### src/rtl/rtc_pkg.sv
// rtc_pkg
//   Shared definitions for the RTC power-up programming logic:
//   - sequencer state encoding
//   - RTC register address map
//   - the power-up init table, exposed as rtc_init_entry(idx) -> {addr, data}
package rtc_pkg;

  localparam int RTC_ADDR_W = 8;
  localparam int RTC_DATA_W = 8;

  typedef enum logic [2:0] {
    ST_IDLE   = 3'd0,
    ST_LOAD   = 3'd1,
    ST_REQ    = 3'd2,
    ST_SETTLE = 3'd3,
    ST_DONE   = 3'd4
  } state_t;

  // RTC register map
  localparam logic [7:0] RTC_REG_SECONDS = 8'h00;
  localparam logic [7:0] RTC_REG_MINUTES = 8'h01;
  localparam logic [7:0] RTC_REG_HOURS   = 8'h02;
  localparam logic [7:0] RTC_REG_DAY     = 8'h03;
  localparam logic [7:0] RTC_REG_DATE    = 8'h04;
  localparam logic [7:0] RTC_REG_MONTH   = 8'h05;
  localparam logic [7:0] RTC_REG_YEAR    = 8'h06;
  localparam logic [7:0] RTC_REG_ALARM1  = 8'h07;
  localparam logic [7:0] RTC_REG_ALARM2  = 8'h0B;
  localparam logic [7:0] RTC_REG_CONTROL = 8'h0E;
  localparam logic [7:0] RTC_REG_STATUS  = 8'h0F;
  localparam logic [7:0] RTC_REG_TRICKLE = 8'h10;

  typedef struct packed {
    logic [RTC_ADDR_W-1:0] addr;
    logic [RTC_DATA_W-1:0] data;
  } rtc_entry_t;

  // Control/status go first so the oscillator and interrupts are in a known
  // state before the time-of-day registers are written.
  function automatic rtc_entry_t rtc_init_entry(input logic [3:0] idx);
    rtc_entry_t e;
    case (idx)
      4'd0:    e = {RTC_REG_CONTROL, 8'h1C};
      4'd1:    e = {RTC_REG_STATUS,  8'h00};
      4'd2:    e = {RTC_REG_SECONDS, 8'h00};
      4'd3:    e = {RTC_REG_MINUTES, 8'h30};
      4'd4:    e = {RTC_REG_HOURS,   8'h12};
      4'd5:    e = {RTC_REG_DAY,     8'h01};
      4'd6:    e = {RTC_REG_DATE,    8'h15};
      4'd7:    e = {RTC_REG_MONTH,   8'h06};
      4'd8:    e = {RTC_REG_YEAR,    8'h24};
      4'd9:    e = {RTC_REG_ALARM1,  8'h00};
      4'd10:   e = {RTC_REG_ALARM2,  8'h00};
      4'd11:   e = {RTC_REG_TRICKLE, 8'hA5};
      default: e = {RTC_REG_STATUS,  8'h00};
    endcase
    return e;
  endfunction

endpackage

### src/rtl/settle_counter.sv
// settle_counter
//   Gap counter that runs 0..MAX_COUNT while enabled and flags the terminal
//   count combinationally. It wraps to 0 on terminal count and never exceeds
//   MAX_COUNT; clear forces it to 0.
// Ports:
//   clk      in  system clock
//   reset    in  asynchronous active-high reset
//   enable   in  count this cycle
//   clear    in  synchronous clear (wins over enable)
//   terminal out enable && count == MAX_COUNT
module settle_counter #(
  parameter int MAX_COUNT = 48
) (
  input  logic clk,
  input  logic reset,
  input  logic enable,
  input  logic clear,
  output logic terminal
);

  localparam int CW = (MAX_COUNT > 0) ? $clog2(MAX_COUNT + 1) : 1;
  localparam logic [CW-1:0] LAST = CW'(MAX_COUNT);

  logic [CW-1:0] count_reg;
  logic [CW-1:0] count_next;

  assign terminal = enable && (count_reg == LAST);

  always_comb begin
    count_next = count_reg;
    if (clear) begin
      count_next = '0;
    end else if (enable) begin
      count_next = terminal ? '0 : count_reg + CW'(1);
    end
  end

  always_ff @(posedge clk or posedge reset) begin
    if (reset) begin
      count_reg <= '0;
    end else begin
      count_reg <= count_next;
    end
  end

endmodule

### src/rtl/rtc_init_sequencer.sv
// rtc_init_sequencer
//   Walks the RTC init table and issues each (addr, data) pair as a write
//   request over a req/ack handshake, with a settle gap of SETTLE_CYCLES+1
//   clocks after every ack. An ack that never comes flags a sticky error.
// Ports:
//   clk, reset        clock; asynchronous active-high reset
//   start             one-cycle pulse, honoured only in IDLE
//   abort             synchronous abort back to IDLE (highest priority)
//   wr_req            write request, held until wr_ack
//   wr_addr, wr_data  register address/data, stable while wr_req=1
//   wr_ack            one-cycle completion pulse from the bus engine
//   step              current table index
//   busy              high in LOAD/REQ/SETTLE
//   done              one-cycle pulse after the last settle gap
//   error             sticky ack-timeout flag, cleared by the next start
module rtc_init_sequencer
  import rtc_pkg::*;
#(
  parameter int NUM_WRITES     = 8,
  parameter int ADDR_W         = 8,
  parameter int DATA_W         = 8,
  parameter int SETTLE_CYCLES  = 48,
  parameter int TIMEOUT_CYCLES = 255
) (
  input  logic              clk,
  input  logic              reset,
  input  logic              start,
  input  logic              abort,
  output logic              wr_req,
  output logic [ADDR_W-1:0] wr_addr,
  output logic [DATA_W-1:0] wr_data,
  input  logic              wr_ack,
  output logic [3:0]        step,
  output logic              busy,
  output logic              done,
  output logic              error
);

  localparam logic [3:0] LAST_STEP = 4'(NUM_WRITES - 1);
  localparam int TW = $clog2(TIMEOUT_CYCLES + 1);
  // The timeout fires on the cycle whose increment would bring the counter
  // to TIMEOUT_CYCLES, so REQ lasts at most TIMEOUT_CYCLES clocks.
  localparam logic [TW-1:0] TO_LAST = TW'(TIMEOUT_CYCLES - 1);

  state_t            state_reg, state_next;
  logic [3:0]        step_reg, step_next;
  logic [TW-1:0]     to_cnt_reg, to_cnt_next;
  logic              error_reg, error_next;
  logic [ADDR_W-1:0] addr_reg, addr_next;
  logic [DATA_W-1:0] data_reg, data_next;
  rtc_entry_t        entry;
  logic              settle_tc;

  settle_counter #(
    .MAX_COUNT(SETTLE_CYCLES)
  ) u_settle (
    .clk     (clk),
    .reset   (reset),
    .enable  (state_reg == ST_SETTLE),
    .clear   (state_reg != ST_SETTLE),
    .terminal(settle_tc)
  );

  always_comb begin
    state_next  = state_reg;
    step_next   = step_reg;
    to_cnt_next = to_cnt_reg;
    error_next  = error_reg;
    addr_next   = addr_reg;
    data_next   = data_reg;
    entry       = rtc_init_entry(step_reg);

    if (abort) begin
      state_next = ST_IDLE;
    end else begin
      case (state_reg)
        ST_IDLE: begin
          if (start) begin
            state_next = ST_LOAD;
            step_next  = '0;
            error_next = 1'b0;
          end
        end
        ST_LOAD: begin
          addr_next   = ADDR_W'(entry.addr);
          data_next   = DATA_W'(entry.data);
          to_cnt_next = '0;
          state_next  = ST_REQ;
        end
        ST_REQ: begin
          // Ack is checked first so an ack on the timeout cycle still succeeds.
          if (wr_ack) begin
            state_next = ST_SETTLE;
          end else if (to_cnt_reg == TO_LAST) begin
            error_next = 1'b1;
            state_next = ST_IDLE;
          end else begin
            to_cnt_next = to_cnt_reg + TW'(1);
          end
        end
        ST_SETTLE: begin
          if (settle_tc) begin
            if (step_reg == LAST_STEP) begin
              state_next = ST_DONE;
            end else begin
              step_next  = step_reg + 4'd1;
              state_next = ST_LOAD;
            end
          end
        end
        ST_DONE: begin
          state_next = ST_IDLE;
        end
        default: begin
          state_next = ST_IDLE;
        end
      endcase
    end
  end

  always_ff @(posedge clk or posedge reset) begin
    if (reset) begin
      state_reg  <= ST_IDLE;
      step_reg   <= '0;
      to_cnt_reg <= '0;
      error_reg  <= 1'b0;
      addr_reg   <= '0;
      data_reg   <= '0;
    end else begin
      state_reg  <= state_next;
      step_reg   <= step_next;
      to_cnt_reg <= to_cnt_next;
      error_reg  <= error_next;
      addr_reg   <= addr_next;
      data_reg   <= data_next;
    end
  end

  // Decoded straight from the state register so reset drops wr_req at once.
  assign wr_req  = (state_reg == ST_REQ);
  assign busy    = (state_reg == ST_LOAD) || (state_reg == ST_REQ) ||
                   (state_reg == ST_SETTLE);
  assign done    = (state_reg == ST_DONE);
  assign error   = error_reg;
  assign step    = step_reg;
  assign wr_addr = addr_reg;
  assign wr_data = data_reg;

endmodule
### config.mk
export PLATFORM = ihp-sg13g2
export DESIGN_NAME = rtc_init_sequencer
export DESIGN_NICKNAME = d
export VERILOG_FILES = /design/src/rtl/rtc_pkg.sv /design/src/rtl/settle_counter.sv /design/src/rtl/rtc_init_sequencer.sv
export SDC_FILE = /design/constraint.sdc
export NUM_CORES = 1
export LEC_CHECK = 0
export ABC_CLOCK_PERIOD_IN_PS = 1250
export BUFFER_PORTS_ARGS = -buffer_cell sg13g2_buf_1
export CAP_MARGIN = 10
export CORE_MARGIN = 20
export CORE_UTILIZATION = 30
export DETAILED_ROUTE_END_ITERATION = 6
export PLACE_DENSITY = 0.49
export SLEW_MARGIN = 20
export SYNTH_ARGS = -nofsm -noshare
export SYNTH_HDL_FRONTEND = slang
export SYNTH_SLANG_ARGS = --single-unit
### constraint.sdc
create_clock -name clk -period 1.25 [get_ports clk]
set_input_delay 0.0625 -clock clk [delete_from_list [all_inputs] [get_ports clk]]
set_output_delay 0.0625 -clock clk [all_outputs]
set_load 0.01 [all_outputs]
* Yosys cells after proc, flatten, opt, wreduce, memory -nomap -nowiden *
Memory sizes are Yosys's and may differ from the RTL's. A register that Yosys moved wholly into a read port is not among the register bits.
Cells that the tools add are included.

word-level totals
  register bits = 38
  bits in latches = 0
  memory bits (writable) = 0
  memory bits (read-only) = 192
  output and inout port bits = 24
  memories = 1

cells by class
  add/sub/neg operators = 3
  multipliers = 0
  div/mod/pow operators = 0
  order comparisons = 0
  eq/ne operators = 17
  shift operators = 0
  multiplexer cells = 21
  bitwise gates (word level) = 1
  reductions and logical operators = 13

memory list
  name             depth  bits a word  read ports  clocked after memory_dff  wr ports  RTL line       text
  (no name shown)  16     12           1           1                         0         rtc_pkg.sv:42  case (idx)

operators by type and width
  operator             number
  $mux 3               6
  $mux 6               3
  $mux 8               2
  $pmux 8 s2           1
  $mux 4               3
  $pmux 3 s4           1
  $ne 2x2->1 const B   5
  $reduce_and 5->1     2
  $add 8x1->8 const B  1
  $eq 8x8->1 const B   1
  $pmux 4 s2           1
  $reduce_bool 2->1    4
  $add 6x1->6 const B  1
  $eq 3x2->1 const B   2
  $eq 6x6->1 const B   1
  $ne 3x3->1 const B   2
  $add 4x1->4 const B  1
  $eq 4x3->1 const B   1
  $ne 4x2->1 const B   1
  $reduce_and 4->1     1
  $eq 3x1->1 const B   1
  $eq 3x3->1 const B   1
  $logic_not 3->1      1
  $mux 1               3
  other kinds (8)      9

* Depth between registers and ports, before layout *
Gate-level depths: netlist of run 1.

  word-level depth = 5
  mapped depth = 6
  mapped depth without buffers = 5

* By module *
A second synthesis of run 1 with hierarchy kept.

unflattened totals
  cell total of the unflattened synthesis = 217
  area, all modules = 3347.4 um^2

by module, submodules not included
  module              instances  cells an instance  area each (um^2)  seq. area each (um^2)
  rtc_init_sequencer  1          182                2770.5            1322.7
  settle_counter      1          35                 576.9             293.9

* Least setup slack after synthesis of run 1 *
No wires, ideal clock.

  path kind = reg-to-reg
  start point = reg u_settle.count_reg[0]
  end point = reg step_reg[0], in the netlist step[0]
  library setup time = 122 ps
  arrival time = 860 ps
  required time = 1128 ps
  setup slack = 268 ps
  stages on the path, launching flop included = 6
  path buffers = 0
  period minus slack after synthesis = 982 ps
  cells stage by stage = dfrbpq_1 nor4_2 and3_1 a22oi_1 nor2b_1 mux2_1

on the way
  word-level cells in the longest chain between the ends = 4

RTL lines
  element                            RTL line                   text
  start, declared                    settle_counter.sv:24       logic [CW-1:0] count_reg;
  start signal, assigned             settle_counter.sv:42       count_reg <= count_next;
  $eq 6x6->1                         settle_counter.sv:27       assign terminal = enable && (count_reg == LAST);
  $logic_and 1x1->1                  settle_counter.sv:27
  $ne 2x2->1 (no source line)        --
  $reduce_and 5->1 (no source line)  --
  end signal, assigned               rtc_init_sequencer.sv:131  step_reg <= step_next;
  end, declared                      rtc_init_sequencer.sv:46   logic [3:0] step_reg, step_next;

Every way passes these cells.
A chain may end at the register's enable or synchronous reset.

* Worst setup path after layout of run 1 *
  start point = reg state_reg[1]
  end point = reg to_cnt_reg[7]

on the way
  word-level cells in the longest chain between the ends = 3

RTL lines
  element                                                           RTL line                   text
  start, declared                                                   rtc_init_sequencer.sv:45   state_t state_reg, state_next;
  start signal, assigned                                            rtc_init_sequencer.sv:130  state_reg <= state_next;
  $eq 3x2->1 or $eq 3x1->1 (tied branches)                          rtc_init_sequencer.sv:76   case (state_reg)
  $ne 2x2->1 (no source line) or $reduce_bool 2->1 (tied branches)  --
  $reduce_and 4->1 (no source line)                                 --
  end signal, assigned                                              rtc_init_sequencer.sv:132  to_cnt_reg <= to_cnt_next;
  end, declared                                                     rtc_init_sequencer.sv:47   logic [TW-1:0] to_cnt_reg, to_cnt_next;

Parallel ways exist; a longest one is shown, timed or not.

==> results of run 1 <==
[tightest hold or removal path, cell delays in order]
cell and delay, ps:
buf_1 70, buf_1 140, a21oi_1 50
[synthesized netlist by cell type, drive strengths merged, types with 7 or more instances]
cell and instances:
dfrbpq 33, xnor2 9, nand4 8, nor2 19
o21ai 16, nor3 7, a21oi 13, nor2b 7
and2 11, inv 10, nand2 14, buf 14
[how the worst min path moves through the flow]
stage                   end  slack [ps]  depth (start not counted)
2_1_floorplan  state_reg[0]         120                          1
3_3_place_gp     wr_addr[2]         270                          2
3_5_place_dp     wr_addr[2]         280                          2
4_1_cts        state_reg[0]         130                          3
5_1_grt        state_reg[0]         160                          3
6_report       state_reg[0]         140                          3
[kinds of logic after synthesis]
logic type / after synthesis / share of synthesized area, %
AO/OA/AOI/OAI: 40 / 12.56
XOR/XNOR: 12 / 5.458
buffers and inverters: 24 / 5.401
flip-flops: 33 / 50.66
multiplexers: 2 / 1.137
other: 1 / 0.2274
AND/OR/NAND/NOR: 85 / 24.56
[stage by stage]
step,hold WS [ps],util [%]
after global placement,273.6,34.42
after CTS,133.2,36.09
after floorplan,115.2,-
after global routing,157.4,36.09
after detailed placement,278.0,34.42
final,143.3,36.09
[report_power, final]
part / internal [W] / switching [W]
Sequential: 0.00157 / 0.0000573
Combinational: 0.000115 / 0.000138
Clock: 0.000280 / 0.000270
[routing by layer]
layer	vias up	global-route usage (%)	part of all wire [%]	routed length [microns]
Metal5	-	0	0	0
Metal4	0	0	2.4	140
Metal3	18	6.921	43	2550
Metal2	622	10.40	55	3265
Metal1	800	-	-	-
[layout make-up]
type | instances | share of cell area [%]
Sequential cell | 33 | 44.37
Multi-Input combinational cell | 139 | 38.30
Timing Repair Buffer | 52 | 10.41
Clock buffer | 9 | 3.586
Inverter | 10 | 1.494
Clock inverter | 7 | 1.046
Tie cell | 4 | 0.7968
==> impl_metrics.yaml, run 1 <==
grt:
  overflow: 0
  grt_pass1_vias: 1496
  antenna_found_initial: 0
  grt_max_degree: 9
  grt_pass1_wl_mm: 9.374
  track_usage_pct: 4.231
drt:
  drtIter0Drc: 71
  drtAntennaViolNets: 0
  drt-pass1-iter-count: 4
  wire_per_inst_microns: 23.45
  wl_mm: 5.957
  vias_per_cell: 5.669
  via_count: 1440
  drc: 0
clock_network:
  clock-root-buffer: "buf_4"
  holdBufCountCts: 0
  numCtsBuffers: 9
  clock_latency_ps: 220
  postCtsSetupRepairBufs: 0
  cts_num_sinks: 33
  clkTransAtPathRegs_ps: 40
  cts_tree: "done"
  clock_path_buffers: 2
  htree_num_levels: 3
  cts_resized: 0
yosys:
  syn_avg_cell_area_sq_um: 16.20
  synthTopCellsByArea: "dfrbpq_1, o21ai_1, nor2_1"
  ys.warnings.count: 3
  ys_ff_latch: 33
  yosysUniqueCellTypes: 31
  syn_area_sq_mm: 0.003192
  synthCells: 197
  yosysSeqAreaShare_pct: 50.66
  synthFlopType: "dfrbpq_1"
  synth_largest_area_cell: "dfrbpq_1"
  synth_top_area_share_pct: 50.66
worst_setup_path:
  worstSetupStartpoint: "state_reg[1]"
  r2r-start: "state_reg[1]"
  worstSetupPathType: "flip-flop to flip-flop"
  cp.arrival_ps: 1230
  slowest_stage: "o21ai_1"
  critPathTopFamily: "simple AND/OR/NAND/NOR gates"
  required_ps: 1360
  critical_path.max_fanout: 7
  r2r-end: "to_cnt_reg[7]"
  path_depth: 5
  slowest_delay_ps: 270
  reg2reg_depth: 5
  cpMostUsedCell: "nand2b_1"
  crit_buf_inv: 0
  endpoint: "to_cnt_reg[7]"
  endpoint_kind: "flip-flop"
  crit_chain: "nand2b_1 -> o21ai_1 -> nor2b_2 -> a221oi_1 -> nand2b_1"
  regToRegSetupSlack_ps: 130
  crit_path_start_kind: "flip-flop"
finish:
  final_cell_mix: "buf_1, dfrbpq_1, nor2_1"
  final_common_cell: "buf_1"
  multi_input_area_sq_mm: 0.001395
  final_cells: 254
  largest_reg_flops: 8
  design_area_sq_mm: 0.003643
  ff_latch_area_sq_mm: 0.001617
  diodes: 0
  synthToLayoutAreaGrowth_pct: 14.16
  num-fill-cells: 665
  drive_above_1_share_pct: 6.299
  nets: 254
power:
  peakVddDrop_uv: 4548
  leakage_nw: 413.0
  powerDensity_mw_per_mm2: 666.6
  power.total_w: 0.002429
timing:
  finalSetupTns_ps: 0
  rsz0062_at_grt: "false"
  setup_viol: 0
  finalCriticalPeriod_ps: 1124
  fin_ws_ps: 125.8
  worst_pin_slew_ps: 303.7
  fmax_ghz: 0.8896
  hold_viol: 0
  period_share_pct: 89.93
  relSlewSlack_pct: 87.89
  skew_ps: 2.524
  drv_fanout: 0
  finalMaxSlewViolations: 0
placed_design:
  io_buffers: 24
  hpwl_mm: 4.513
  pre_cts_ws_ps: 133.6
  place_congestion: 0.4786
  placed_cells: 238
  post_dp_cell_area_sq_mm: 0.003475
die:
  dieWidth_microns: 143.1
  nWellTaps: 0
  die-area_sq_mm: 0.02049
  io_pins: 29
  dieHeight_microns: 143.1
  start_util_pct: 31.61
  fp-row-count: 26
  core_area_sq_mm: 0.01010
run_status:
  run_status: "finished, final reports clean"
run:
  max_cap_violations: 0
worst_hold_path:
  hp-start: "abort"
  hold_path_class: "input pin to flip-flop"
Power figures use the tool's default switching activity.
==> inputs of run 2 (changes only) <==
Settings changed: ABC_CLOCK_PERIOD_IN_PS 1250 to unset, CTS_BUF_LIST set to sg13g2_buf_8.
==> run 2 against run 1 <==
Compared with the run above: setup slack improved by 2.4 ps; non-clock buffer count stayed put; combinational power about the same; clock skew shrank 1.1 ps; critical endpoint is now step[0]; largest cell class unchanged.
==> impl_metrics.yaml, run 2 (synthesis gave the netlist of run 1 again) <==
clock_network:
  clkTransAtPathRegs_ps: 30
  clock-root-buffer: "buf_8"
  cts_resized: 0
  postCtsSetupRepairBufs: 0
  clock_path_buffers: 2
  cts_num_sinks: 33
  cts_tree: "done"
  holdBufCountCts: 0
  htree_num_levels: 3
  clock_latency_ps: 170
  numCtsBuffers: 9
finish:
  diodes: 0
  final_common_cell: "buf_1"
  num-fill-cells: 656
  largest_reg_flops: 8
  drive_above_1_share_pct: 6.299
  synthToLayoutAreaGrowth_pct: 16.71
  nets: 254
  multi_input_area_sq_mm: 0.001395
  design_area_sq_mm: 0.003725
  final_cell_mix: "buf_1, dfrbpq_1, nor2_1"
  ff_latch_area_sq_mm: 0.001617
worst_setup_path:
  r2r-end: "step[0]"
  worstSetupPathType: "flip-flop to flip-flop"
  required_ps: 1300
  regToRegSetupSlack_ps: 130
  endpoint_kind: "flip-flop"
  reg2reg_depth: 5
  cp.arrival_ps: 1170
  r2r-start: "u_settle.count_reg[0]"
  crit_path_start_kind: "flip-flop"
  critical_path.max_fanout: 6
  worstSetupStartpoint: "u_settle.count_reg[0]"
grt:
  grt_pass1_wl_mm: 9.324
  grt_pass1_vias: 1503
  grt_max_degree: 9
  overflow: 0
  antenna_found_initial: 0
  track_usage_pct: 4.216
timing:
  hold_viol: 0
  drv_fanout: 0
  fmax_ghz: 0.8914
  relSlewSlack_pct: 87.87
  rsz0062_at_grt: "false"
  finalSetupTns_ps: 0
  skew_ps: 1.471
  finalCriticalPeriod_ps: 1122
  setup_viol: 0
  worst_pin_slew_ps: 304.2
  finalMaxSlewViolations: 0
  period_share_pct: 89.74
placed_design:
  io_buffers: 24
  post_dp_cell_area_sq_mm: 0.003475
  hpwl_mm: 4.513
  place_congestion: 0.4786
die:
  start_util_pct: 31.61
  fp-row-count: 26
  nWellTaps: 0
  dieWidth_microns: 143.1
  core_area_sq_mm: 0.01010
  dieHeight_microns: 143.1
  io_pins: 29
  die-area_sq_mm: 0.02049
power:
  leakage_nw: 411.9
  powerDensity_mw_per_mm2: 736.0
  power.total_w: 0.002741
  peakVddDrop_uv: 7068
drt:
  drtIter0Drc: 73
  wl_mm: 6.003
  drt-pass1-iter-count: 4
  drt-metal2-wl_mm: 3.385
  drc: 0
  wire_per_inst_microns: 23.63
  drtAntennaViolNets: 0
  dr_wl_metal4_microns: 59
  via_count: 1442
  vias_per_cell: 5.677
  dr_wl_metal3_mm: 2.558
worst_hold_path:
  hold_depth: 4
  hold_path_class: "input pin to flip-flop"
  hp-start: "start"
  whs_endpoint: "error"
run_status:
  run_status: "finished, final reports clean"
run:
  max_cap_violations: 0
run 2: final cells by class:
| cell class | count | share of cell area [%] |
|---|---|---|
| inverter | 10 | 1.461 |
| clock buffer | 9 | 5.699 |
| sequential | 33 | 43.40 |
| tie | 4 | 0.7793 |
| clock inverter | 7 | 1.023 |
| multi-input combinational | 139 | 37.46 |
| timing repair buffer | 52 | 10.18 |
run 2: per-stage QoR:
stage	worst slack [ps]	hold slack [ps]	util, %	std cells
2_1_floorplan	267.7	115.2	-	200
3_3_place_gp	138.1	273.6	34.42	238
5_1_grt	15.61	229.5	36.90	254
3_5_place_dp	133.6	278.0	34.42	238
4_1_cts	123.3	194.3	36.90	254
6_report	128.2	200.8	36.90	254
run 2: critical path, cell delays in order (launching register included):
cell and delay (ps):
dfrbpq_1 220, nor4_2 170, and3_1 150, a22oi_1 80
nor2b_1 180, mux2_1 200
run 2: worst max-delay path by stage:
stage	to	cells after the start
2_1_floorplan	step[0]	5
3_3_place_gp	step[0]	5
3_5_place_dp	step[0]	5
4_1_cts	step[0]	5
5_1_grt	to_cnt_reg[7]	5
6_report	step[0]	5
run 2: power breakdown:
part | total (W) | internal [W] | switching [W]
Sequential | 0.00163 | 0.00157 | 0.0000575
Clock | 0.000858 | 0.000544 | 0.000314
Combinational | 0.000252 | 0.000115 | 0.000137
run 2: metal layers:
| layer | share of wire, % | GRT usage, % | up-vias |
|---|---|---|---|
| Metal3 | 43 | 6.992 | 11 |
| Metal4 | 0.98 | 0 | 0 |
| Metal5 | 0 | 0 | - |
| Metal2 | 56 | 10.24 | 634 |
| Metal1 | - | - | 797 |
